## config.mk

```make
export PLATFORM = asap7
export DESIGN_NAME = i2c_target_regfile
export DESIGN_NICKNAME = d
export VERILOG_FILES = /design/src/rtl/i2c_pkg.sv /design/src/rtl/i2c_in_filter.sv /design/src/rtl/i2c_target_regfile.sv
export SDC_FILE = /design/constraint.sdc
export NUM_CORES = 1
export LEC_CHECK = 0
export BUFFER_PORTS_ARGS = -buffer_cell BUFx2_ASAP7_75t_R
export CORE_ASPECT_RATIO = 0.8
export CORE_MARGIN = 2
export CORE_UTILIZATION = 64
export CORNER = BC
export DETAILED_ROUTE_END_ITERATION = 16
export PLACE_DENSITY = 0.92
export SYNTH_ARGS = -nofsm -noshare
export SYNTH_HDL_FRONTEND = slang
export SYNTH_SLANG_ARGS = --single-unit
```

## constraint.sdc

```tcl
# times in ps, capacitances in fF
create_clock -name clk -period 460 [get_ports clk]
set_clock_uncertainty 10 [all_clocks]
set_input_delay 69 -clock clk [delete_from_list [all_inputs] [get_ports clk]]
set_output_delay 69 -clock clk [all_outputs]
set_load 0.5 [all_outputs]
```

## src/rtl/i2c_pkg.sv

```systemverilog
// Shared types and constants for the I2C target register-file block.
package i2c_pkg;

  typedef enum logic [3:0] {
    S_IDLE,
    S_ADDR,
    S_ADDR_ACK,
    S_PTR,
    S_PTR_ACK,
    S_WDATA,
    S_WDATA_ACK,
    S_RDATA,
    S_RDATA_ACK,
    S_IGNORE
  } i2c_state_e;

  localparam logic [6:0] I2C_GENCALL_ADDR = 7'h00;
  localparam logic [7:0] GENCALL_RESET    = 8'h06;

  localparam logic RW_WRITE = 1'b0;
  localparam logic RW_READ  = 1'b1;

endpackage

```

## src/rtl/i2c_in_filter.sv

```systemverilog
// Two-flop synchroniser plus glitch filter for one open-drain bus line.
// The filtered level moves only after FILT_LEN consecutive differing samples; rise/fall pulse with it.
module i2c_in_filter #(
  parameter int FILT_LEN = 3
) (
  input  logic clk,
  input  logic rst,
  input  logic raw,
  output logic level,
  output logic rise,
  output logic fall
);

  localparam int CW = $clog2(FILT_LEN + 1);
  localparam logic [CW-1:0] CNT_LOAD = CW'(FILT_LEN - 1);

  logic [1:0]    sync;
  logic [CW-1:0] cnt;

  always_ff @(posedge clk) begin
    if (rst) begin
      sync  <= 2'b11;
      level <= 1'b1;
      cnt   <= CNT_LOAD;
      rise  <= 1'b0;
      fall  <= 1'b0;
    end else begin
      sync <= {sync[0], raw};
      rise <= 1'b0;
      fall <= 1'b0;
      if (sync[1] == level) begin
        cnt <= CNT_LOAD;
      end else if (cnt == '0) begin
        level <= sync[1];
        rise  <= sync[1];
        fall  <= ~sync[1];
        cnt   <= CNT_LOAD;
      end else begin
        cnt <= cnt - CW'(1);
      end
    end
  end

endmodule

```

## src/rtl/i2c_target_regfile.sv

```systemverilog
// I2C target with an auto-incrementing register pointer and a byte-wide register-bank port.
// Build option I2C_GENERAL_CALL_EN: ACK general-call address 0x00 and its pointer-reset command 0x06.
//
// state       | meaning
// S_IDLE      | bus free, waiting for START
// S_ADDR      | shifting in address + R/W
// S_ADDR_ACK  | driving ACK for a matched address
// S_PTR       | shifting in register pointer (or general-call command)
// S_PTR_ACK   | driving ACK for the pointer byte
// S_WDATA     | shifting in a write data byte
// S_WDATA_ACK | driving ACK for write data, pointer advances after it
// S_RDATA     | driving a read data byte MSB first
// S_RDATA_ACK | released SDA, sampling controller ACK/NACK
// S_IGNORE    | not addressed or transfer aborted, wait for START/STOP
module i2c_target_regfile
  import i2c_pkg::*;
#(
  parameter logic [6:0] TARGET_ADDR = 7'h5A,
  parameter int         NUM_REGS    = 16,
  parameter int         PTR_W       = 4,
  parameter int         FILT_LEN    = 3
) (
  input  logic             clk,
  input  logic             rst,
  input  logic             scl_in,
  input  logic             sda_in,
  output logic             sda_oe,
  output logic [PTR_W-1:0] reg_addr,
  output logic [7:0]       reg_wdata,
  output logic             reg_we,
  input  logic [7:0]       reg_rdata,
  output logic             reg_re,
  output logic             busy
);

`ifdef I2C_GENERAL_CALL_EN
  localparam logic GC_EN = 1'b1;
`else
  localparam logic GC_EN = 1'b0;
`endif
  localparam logic [PTR_W-1:0] PTR_MAX = PTR_W'(NUM_REGS - 1);

  logic scl, sda, scl_rise, scl_fall, sda_rise, sda_fall;
  logic start_det, stop_det;

  i2c_in_filter #(.FILT_LEN(FILT_LEN)) u_scl_filt (
    .clk(clk), .rst(rst), .raw(scl_in), .level(scl), .rise(scl_rise), .fall(scl_fall)
  );
  i2c_in_filter #(.FILT_LEN(FILT_LEN)) u_sda_filt (
    .clk(clk), .rst(rst), .raw(sda_in), .level(sda), .rise(sda_rise), .fall(sda_fall)
  );

  assign start_det = sda_fall & scl;
  assign stop_det  = sda_rise & scl;

  i2c_state_e       state, state_nxt;
  logic [2:0]       bit_cnt, bit_cnt_nxt;
  logic [7:0]       shifter, shifter_nxt, byte_in, wdata_nxt;
  logic [PTR_W-1:0] ptr, ptr_nxt, ptr_inc;
  logic             sda_oe_nxt, busy_nxt, we_nxt, re_int;
  logic             rw, rw_nxt, gc, gc_nxt, acked, acked_nxt;

  assign byte_in  = {shifter[6:0], sda};
  assign ptr_inc  = (ptr == PTR_MAX) ? '0 : ptr + PTR_W'(1);
  assign reg_addr = ptr;
  assign reg_re   = re_int & ~rst;

  always_ff @(posedge clk) begin
    if (rst) begin
      state     <= S_IDLE;
      bit_cnt   <= '0;
      shifter   <= '0;
      ptr       <= '0;
      sda_oe    <= 1'b0;
      busy      <= 1'b0;
      reg_we    <= 1'b0;
      reg_wdata <= '0;
      rw        <= RW_WRITE;
      gc        <= 1'b0;
      acked     <= 1'b0;
    end else begin
      state     <= state_nxt;
      bit_cnt   <= bit_cnt_nxt;
      shifter   <= shifter_nxt;
      ptr       <= ptr_nxt;
      sda_oe    <= sda_oe_nxt;
      busy      <= busy_nxt;
      reg_we    <= we_nxt;
      reg_wdata <= wdata_nxt;
      rw        <= rw_nxt;
      gc        <= gc_nxt;
      acked     <= acked_nxt;
    end
  end

  always_comb begin
    state_nxt   = state;
    bit_cnt_nxt = bit_cnt;
    shifter_nxt = shifter;
    ptr_nxt     = ptr;
    sda_oe_nxt  = sda_oe;
    busy_nxt    = busy;
    we_nxt      = 1'b0;
    wdata_nxt   = reg_wdata;
    rw_nxt      = rw;
    gc_nxt      = gc;
    acked_nxt   = acked;
    re_int      = 1'b0;
    if (stop_det) begin
      state_nxt  = S_IDLE;
      sda_oe_nxt = 1'b0;
      busy_nxt   = 1'b0;
    end else if (start_det) begin
      state_nxt   = S_ADDR;
      bit_cnt_nxt = '0;
      sda_oe_nxt  = 1'b0;
    end else begin
      case (state)
        S_IDLE: ;
        S_ADDR:
          if (scl_rise) begin
            shifter_nxt = byte_in;
            bit_cnt_nxt = bit_cnt + 3'd1;
            if (bit_cnt == 3'd7) begin
              rw_nxt = byte_in[0];
              gc_nxt = 1'b0;
              if (byte_in[7:1] == TARGET_ADDR) begin
                state_nxt = S_ADDR_ACK;
                busy_nxt  = 1'b1;
              end else if (GC_EN && byte_in == {I2C_GENCALL_ADDR, RW_WRITE}) begin
                state_nxt = S_ADDR_ACK;
                gc_nxt    = 1'b1;
                busy_nxt  = 1'b0;
              end else begin
                state_nxt = S_IGNORE;
                busy_nxt  = 1'b0;
              end
            end
          end
        S_ADDR_ACK:
          if (scl_fall) begin
            sda_oe_nxt = 1'b1;
          end else if (scl_rise) begin
            bit_cnt_nxt = '0;
            if (rw == RW_READ) begin
              re_int      = 1'b1;
              shifter_nxt = reg_rdata;
              state_nxt   = S_RDATA;
            end else begin
              state_nxt = S_PTR;
            end
          end
        S_PTR:
          if (scl_fall) begin
            sda_oe_nxt = 1'b0;
          end else if (scl_rise) begin
            shifter_nxt = byte_in;
            bit_cnt_nxt = bit_cnt + 3'd1;
            if (bit_cnt == 3'd7) begin
              state_nxt = S_IGNORE;
              if (gc) begin
                if (byte_in == GENCALL_RESET) begin
                  ptr_nxt   = '0;
                  state_nxt = S_PTR_ACK;
                end
              end else if ({1'b0, byte_in} < 9'(NUM_REGS)) begin
                ptr_nxt   = byte_in[PTR_W-1:0];
                state_nxt = S_PTR_ACK;
              end
            end
          end
        S_PTR_ACK, S_WDATA_ACK:
          if (scl_fall) begin
            sda_oe_nxt = 1'b1;
          end else if (scl_rise) begin
            bit_cnt_nxt = '0;
            // a general-call command ends the transfer once acknowledged
            state_nxt   = (state == S_PTR_ACK && gc) ? S_IGNORE : S_WDATA;
            if (state == S_WDATA_ACK) ptr_nxt = ptr_inc;
          end
        S_WDATA:
          if (scl_fall) begin
            sda_oe_nxt = 1'b0;
          end else if (scl_rise) begin
            shifter_nxt = byte_in;
            bit_cnt_nxt = bit_cnt + 3'd1;
            if (bit_cnt == 3'd7) begin
              we_nxt    = 1'b1;
              wdata_nxt = byte_in;
              state_nxt = S_WDATA_ACK;
            end
          end
        S_RDATA:
          if (scl_fall) begin
            sda_oe_nxt  = ~shifter[7];
            shifter_nxt = {shifter[6:0], 1'b0};
          end else if (scl_rise) begin
            bit_cnt_nxt = bit_cnt + 3'd1;
            if (bit_cnt == 3'd7) begin
              state_nxt = S_RDATA_ACK;
              acked_nxt = 1'b0;
            end
          end
        S_RDATA_ACK:
          if (scl_fall) begin
            if (acked) begin
              // fetch the next byte and put its MSB on the bus in the same cycle
              re_int      = 1'b1;
              shifter_nxt = {reg_rdata[6:0], 1'b0};
              sda_oe_nxt  = ~reg_rdata[7];
              bit_cnt_nxt = '0;
              state_nxt   = S_RDATA;
            end else begin
              sda_oe_nxt = 1'b0;
            end
          end else if (scl_rise) begin
            if (!sda) begin
              acked_nxt = 1'b1;
              ptr_nxt   = ptr_inc;
            end else begin
              state_nxt = S_IGNORE;
            end
          end
        S_IGNORE:
          if (scl_fall) sda_oe_nxt = 1'b0;
        default: state_nxt = S_IDLE;
      endcase
    end
  end

endmodule

```

==> flow_summary.json, run 1 <==
{
  "outcome": "finished clean",
  "dieArea_sq_um": 145.1,
  "hold-path-endpoint": "u_sda_filt.sync[1]$_SDFF_PP1_",
  "grt_max_degree": 28,
  "setup-violations-final": 0,
  "yosys.cell_count.top_type": "DFFHQNx1",
  "p_int_uw": 394.0,
  "design.portCount": 28,
  "drive_gt1_share_pct": 30.88,
  "setup_tns_ps": 0,
  "cts.clk_slew.worst_paths_ps": 33,
  "cts-root-buf": "BUFx2",
  "grt_usage_pct": 6.782,
  "core_area_sq_um": 62.55,
  "syn_to_final_growth_pct": 5.408,
  "cts_buffers": 5,
  "wirelength_microns": 806,
  "hold_viol": 0,
  "timing.fmax_mhz": 2918,
  "r2r_cells": 6,
  "ant_nets": 0,
  "cts_tree": "done",
  "required_ps": 381,
  "drt-wirelength-per-cell_microns": 1.990,
  "insertion_delay_ps": 44,
  "grt_overflow": 0,
  "initial_core_util_pct": 65.94,
  "synth_area_per_cell_sq_um": 0.1217,
  "final_util_pct": 69.51,
  "synth_top_flop_cell": "DFFHQNx1",
  "gp_congestion": 0.6429,
  "hp-class": "flip-flop to flip-flop",
  "fin_ws_ps": 117.3,
  "vdd_drop_max_v": 0.004884,
  "drtIter0Drc": 146,
  "ys_top_cells_by_count": "46 x DFFHQNx1, 44 x INVx1, 23 x AO21x1, 23 x NOR2x1",
  "period_needed_ps": 342.7,
  "synth.distinct_cells": 36,
  "power.leakage_uw": 0.02760,
  "first_pass_iters": 4,
  "async_flop_share_pct": 0,
  "post-cts-setup-buffer-count": 0,
  "routed_via_density": 7.909,
  "die_y_microns": 11.18,
  "p_total_uw": 681.0,
  "crit-reg2reg-launch": "state[2]$_SDFFE_PP0P_",
  "yosysSeqAreaShare_pct": 32.52,
  "holdBufCountCts": 0,
  "finalMaxSlewViolations": 0,
  "dp_slack_ps": 159.1,
  "synth_area_leaders": "DFFHQNx1 33%, OA211x2 5.9%, AO21x1 4.9%",
  "final_nets": 364,
  "grtUsagem2_pct": 15.61,
  "grt_pass1_wl_mm": 1.309,
  "fin_crit_sh_pct": 74.51,
  "max-cap-violations": 0,
  "h-tree-depth": 2,
  "route.detailed.drc": 0,
  "grt-busiest-layer": "M2",
  "use_m3_pct": 13.15,
  "critical_path_class": "flip-flop to primary output",
  "worstMarginPinSlew_ps": 136.8,
  "clock_path_buffers": 2,
  "p_comb_share_pct": 52.1,
  "rrSetupSlack_ps": 157,
  "min-delay-start": "u_sda_filt.sync[0]$_SDFF_PP1_",
  "postPlaceCellArea_sq_um": 42.69,
  "postLayoutCellArea_sq_um": 43.48,
  "crit_fanout": 17,
  "rsz0062_at_grt": "false",
  "die_w_microns": 12.98,
  "ys_seq_elements": 46,
  "grt_pass1_vias": 2871,
  "relSlewSlack_pct": 57.26,
  "end_kind": "primary output",
  "fp-row-count": 26,
  "dpl.hpwl_microns": 597,
  "power.switching_uw": 286.9,
  "synth_nets": 351,
  "vias": 3203,
  "synth_top_area_share_pct": 32.52,
  "hold_path_depth": 1,
  "start_kind": "flip-flop",
  "seqPwrFrac_pct": 34.9,
  "cts_resized": 0,
  "p_per_area_nw_per_um2": 15660,
  "timing.rr.end": "state[0]$_SDFFE_PP0P_",
  "yosysTopAreaCell": "DFFHQNx1",
  "clock_sinks": 46,
  "clkPwrFrac_pct": 13.0,
  "cp_data_arrival_time_ps": 264,
  "yosysWarningCount": 1,
  "grt_use_m4_pct": 2.347,
  "synth_area_sq_um": 41.25,
  "swShare_pct": 42.14,
  "netlist_instances": 339,
  "numPortBuffers": 27,
  "antennaDiodeCount": 0
}
## cell usage in the layout, fill, tap and decap left out, drive strengths merged
| cell | count |
|---|---|
| AND5 | 6 |
| AO32 | 3 |
| AND3 | 21 |
| AOI211 | 2 |
| NOR2 | 24 |
| OR4 | 12 |
| OA21 | 14 |
| OA211 | 21 |
| AO22 | 1 |
| AO21 | 23 |
| AOI22 | 1 |
| OAI21 | 5 |
| INV | 49 |
| XNOR2 | 5 |
| OAI22 | 1 |
| DFFHQN | 46 |
| OR2 | 8 |
| NAND3 | 2 |
| AND2 | 9 |
| AO31 | 1 |
| OR3 | 14 |
| AO221 | 3 |
| AO222 | 7 |
| BUF | 33 |
| AND4 | 15 |
| NAND2 | 19 |
| OA31 | 1 |
| AOI21 | 7 |
## through the flow
step                instances  hold WS (ps)
floorplan                 339         20.38
global placement          397         20.61
detailed placement        397         20.89
global route              405         20.28
finish                    405         19.06
CTS                       405         19.27
## layer usage
metal	part of all wire (%)	wire length, microns
M2	36	291
M3	47	376
M4	14	111
M5	3.2	26
M6	0	0
M7	0	0
## power groups by stage
stage	combinational, uW	sequential, uW	clock [uW]
after global routing	367	240	92.5
after floorplan	360	217	0
after CTS	351	237	88.2
after global placement	346	242	0
after detailed placement	350	243	0
final	355	238	88.4
## kinds of logic (layout without fill, tap and decap cells)
kind of cell	after synthesis	after routing	share of synthesized area, %
AOI/OAI and AO/OA	90	90	25.52
xor gates and xnor gates	5	5	1.944
buffers and inverters	68	82	10.04
DFF	46	46	32.52
and+or+nand+nor	130	130	29.98
## registers in the layout, indices dropped and copies added, names as in the netlist
| name | flops |
|---|---|
| reg_wdata | 8 |
| acked | 1 |
| rw | 1 |
| u_scl_filt.rise | 1 |
| u_scl_filt.fall | 1 |
| u_sda_filt.cnt | 2 |
| sda_oe | 1 |
| busy | 1 |
| u_scl_filt.level | 1 |
| u_scl_filt.cnt | 2 |
| reg_addr | 4 |
| u_sda_filt.sync | 2 |
| bit_cnt | 3 |
| u_sda_filt.rise | 1 |
| state | 4 |
| shifter | 8 |
| reg_we | 1 |
| u_sda_filt.level | 1 |
| u_scl_filt.sync | 2 |
| u_sda_filt.fall | 1 |
## cell type report
type	count	area, sq um
Multi-Input combinational cell	225	23.69
Fill cell	328	19.07
Sequential cell	46	13.41
Inverter	47	2.100
Timing Repair Buffer	27	1.968
Tap cell	52	1.516
Clock buffer	6	0.5978
Clock inverter	2	0.1895
## worst max path at each step
stage	from	endpoint	slack, ps	cells past startpoint
floorplan	state[1]$_SDFFE_PP0P_	reg_re	231	5
global route	state[2]$_SDFFE_PP0P_	reg_re	111	5
detailed placement	state[2]$_SDFFE_PP0P_	state[0]$_SDFFE_PP0P_	159	6
global placement	state[2]$_SDFFE_PP0P_	state[0]$_SDFFE_PP0P_	162	6
finish	state[2]$_SDFFE_PP0P_	reg_re	117	5
CTS	state[2]$_SDFFE_PP0P_	reg_re	122	5
## critical path: stages, from the launching register on
cell and delay [ps]:
DFFHQNx1 82, NAND3x2 38, NOR2x1 34, AND3x1 30, OA21x2 19, BUFx2 13
Power figures use the tool's default switching activity.
==> inputs of run 2 (changes only) <==
Settings changed: CORE_UTILIZATION 64 to 54, PLACE_DENSITY 0.92 to 0.84.
Clock period 460 ps to 300 ps, I/O delays scaled along.
==> run 2 against run 1 <==
  * Sequential power up 45%
  * Routed wire length up 6.6%
  * First-iteration DRC count decreased by 56%
  * Hold slack lost 17 ps
  * Sequential share of layout area decreased by 1.0 points
  * Via count is 0.31% higher
  * Sequential cell count unchanged
  * Critical path type unchanged
==> flow_summary.json, run 2 (same netlist as run 1, synthesis figures left out) <==
{
  "fin_crit_sh_pct": 96.41,
  "dpl.hpwl_microns": 641.4,
  "grt_overflow": 0,
  "finalMaxSlewViolations": 0,
  "outcome": "finished clean",
  "ant_nets": 0,
  "start_kind": "flip-flop",
  "crit_fanout": 11,
  "hp-class": "input pin to flip-flop",
  "cp_data_arrival_time_ps": 234,
  "design.portCount": 28,
  "drt-wirelength-per-cell_microns": 2.060,
  "vias": 3213,
  "required_ps": 245,
  "rsz0062_at_grt": "false",
  "cts_buffers": 5,
  "drtIter0Drc": 64,
  "timing.fmax_mhz": 3458,
  "wirelength_microns": 859,
  "route.detailed.drc": 0,
  "mostFrequentLayoutCells": "44 x INVx1, 44 x DFFHQNx1, 33 x BUFx2",
  "final_nets": 372,
  "setup_tns_ps": 0,
  "p_total_uw": 1134,
  "hold_viol": 0,
  "syn_to_final_growth_pct": 9.296,
  "h-tree-depth": 2,
  "postLayoutCellArea_sq_um": 45.08,
  "cts.clk_slew.worst_paths_ps": 35,
  "clock_path_buffers": 2,
  "clock_sinks": 46,
  "cts-root-buf": "BUFx2",
  "dieArea_sq_um": 162.7,
  "die_w_microns": 13.77,
  "grt_max_degree": 28,
  "post-cts-setup-buffer-count": 0,
  "reg_top3": "reg_wdata: 8 flops, shifter: 8 flops",
  "initial_core_util_pct": 56.44,
  "period_needed_ps": 289.2,
  "grt_pass1_wl_mm": 1.379,
  "routed_via_density": 7.705,
  "end_kind": "primary output",
  "gp_congestion": 0.6206,
  "core_area_sq_um": 73.08,
  "setup-violations-final": 0,
  "fp-row-count": 28,
  "relSlewSlack_pct": 58.10,
  "numPortBuffers": 27,
  "die_y_microns": 11.82,
  "vdd_drop_max_v": 0.007305,
  "postPlaceCellArea_sq_um": 43.42,
  "first_pass_iters": 4,
  "grt_pass1_vias": 2881,
  "fillCellCount": 357,
  "p_per_area_nw_per_um2": 25150,
  "drive_gt1_share_pct": 32.96,
  "antennaDiodeCount": 0,
  "cts_tree": "done",
  "max-cap-violations": 0,
  "worstMarginPinSlew_ps": 134.1,
  "grt_usage_pct": 6.311,
  "insertion_delay_ps": 43,
  "power.leakage_uw": 0.02913,
  "critical_path_class": "flip-flop to primary output"
}
## run 2: cell count changes in the layout (fill, tap and decap cells not counted)
| cell | previous run | this run |
|---|---|---|
| BUFx3 | 0 | 7 |
| BUFx24 | 0 | 2 |
| DFFHQNx1 | 46 | 44 |
| DFFHQNx2 | 0 | 2 |
| BUFx12 | 1 | 0 |
| BUFx2 | 32 | 33 |
| CKINVDCx5p33 | 0 | 1 |
| INVx3 | 1 | 0 |
| INVx6 | 1 | 0 |
## run 2: area by class of cell
| cell class | count | area, sq um | share of cell area, % |
|---|---|---|---|
| Multi-Input combinational cell | 225 | 23.69 | 52.55 |
| Tap cell | 56 | 1.633 | 3.622 |
| Timing Repair Buffer | 35 | 2.654 | 5.886 |
| Sequential cell | 46 | 13.44 | 29.82 |
| Inverter | 47 | 2.100 | 4.657 |
| Clock buffer | 7 | 1.239 | 2.749 |
| Clock inverter | 1 | 0.3208 | 0.7115 |
## run 2: report_power, final
group	switching [uW]	leakage [uW]	internal, uW
combinational	311	0.0205	275
clock	87.5	0.00122	116
sequential	55.0	0.00738	290
## run 2: worst max-delay path: stages (launching register included)
cell      delay (ps)
DFFHQNx2          67
NAND3x2           27
NOR2x1            13
BUFx3             24
AND3x1            22
OA21x2            20
BUFx2             13
## run 2: worst paths after layout
kind,startpoint,end,slack [ps],cells after the start
worst max-delay path,state[2]$_SDFFE_PP0P_,reg_re,11,6
worst min-delay path,scl_in,u_scl_filt.sync[0]$_SDFF_PP1_,2,2
worst max register to register,state[3]$_SDFFE_PP0P_,state[2]$_SDFFE_PP0P_,48,6
worst min register to register,u_scl_filt.sync[0]$_SDFF_PP1_,u_scl_filt.sync[1]$_SDFF_PP1_,20,1
## run 2: stage by stage
step                util [%]  cells  worst slack, ps  hold WS, ps
global route           61.69    417            4.929       0.2932
CTS                    61.55    416            4.331        1.669
floorplan                  -    339            75.38        20.38
global placement       59.42    408            49.40        20.68
finish                 61.69    417            10.78        2.241
detailed placement     59.42    408            45.41        20.81
## run 2: layer usage
| metal | vias up | wire length (microns) | GRT usage [%] |
|---|---|---|---|
| M7 | - | 0 | 0 |
| M6 | 0 | 0 | 0 |
| M5 | 2 | 16 | 1.193 |
| M4 | 33 | 145 | 3.049 |
| M3 | 312 | 399 | 11.83 |
| M2 | 1617 | 297 | 14.59 |
| M1 | 1249 | - | - |
## run 2: what timing repair did
action                                  CTS  global route
hold endpoints to repair                  0             1
hold buffers                              0             1
gates resized for setup                   0             2
endpoints found under the setup margin    0             1
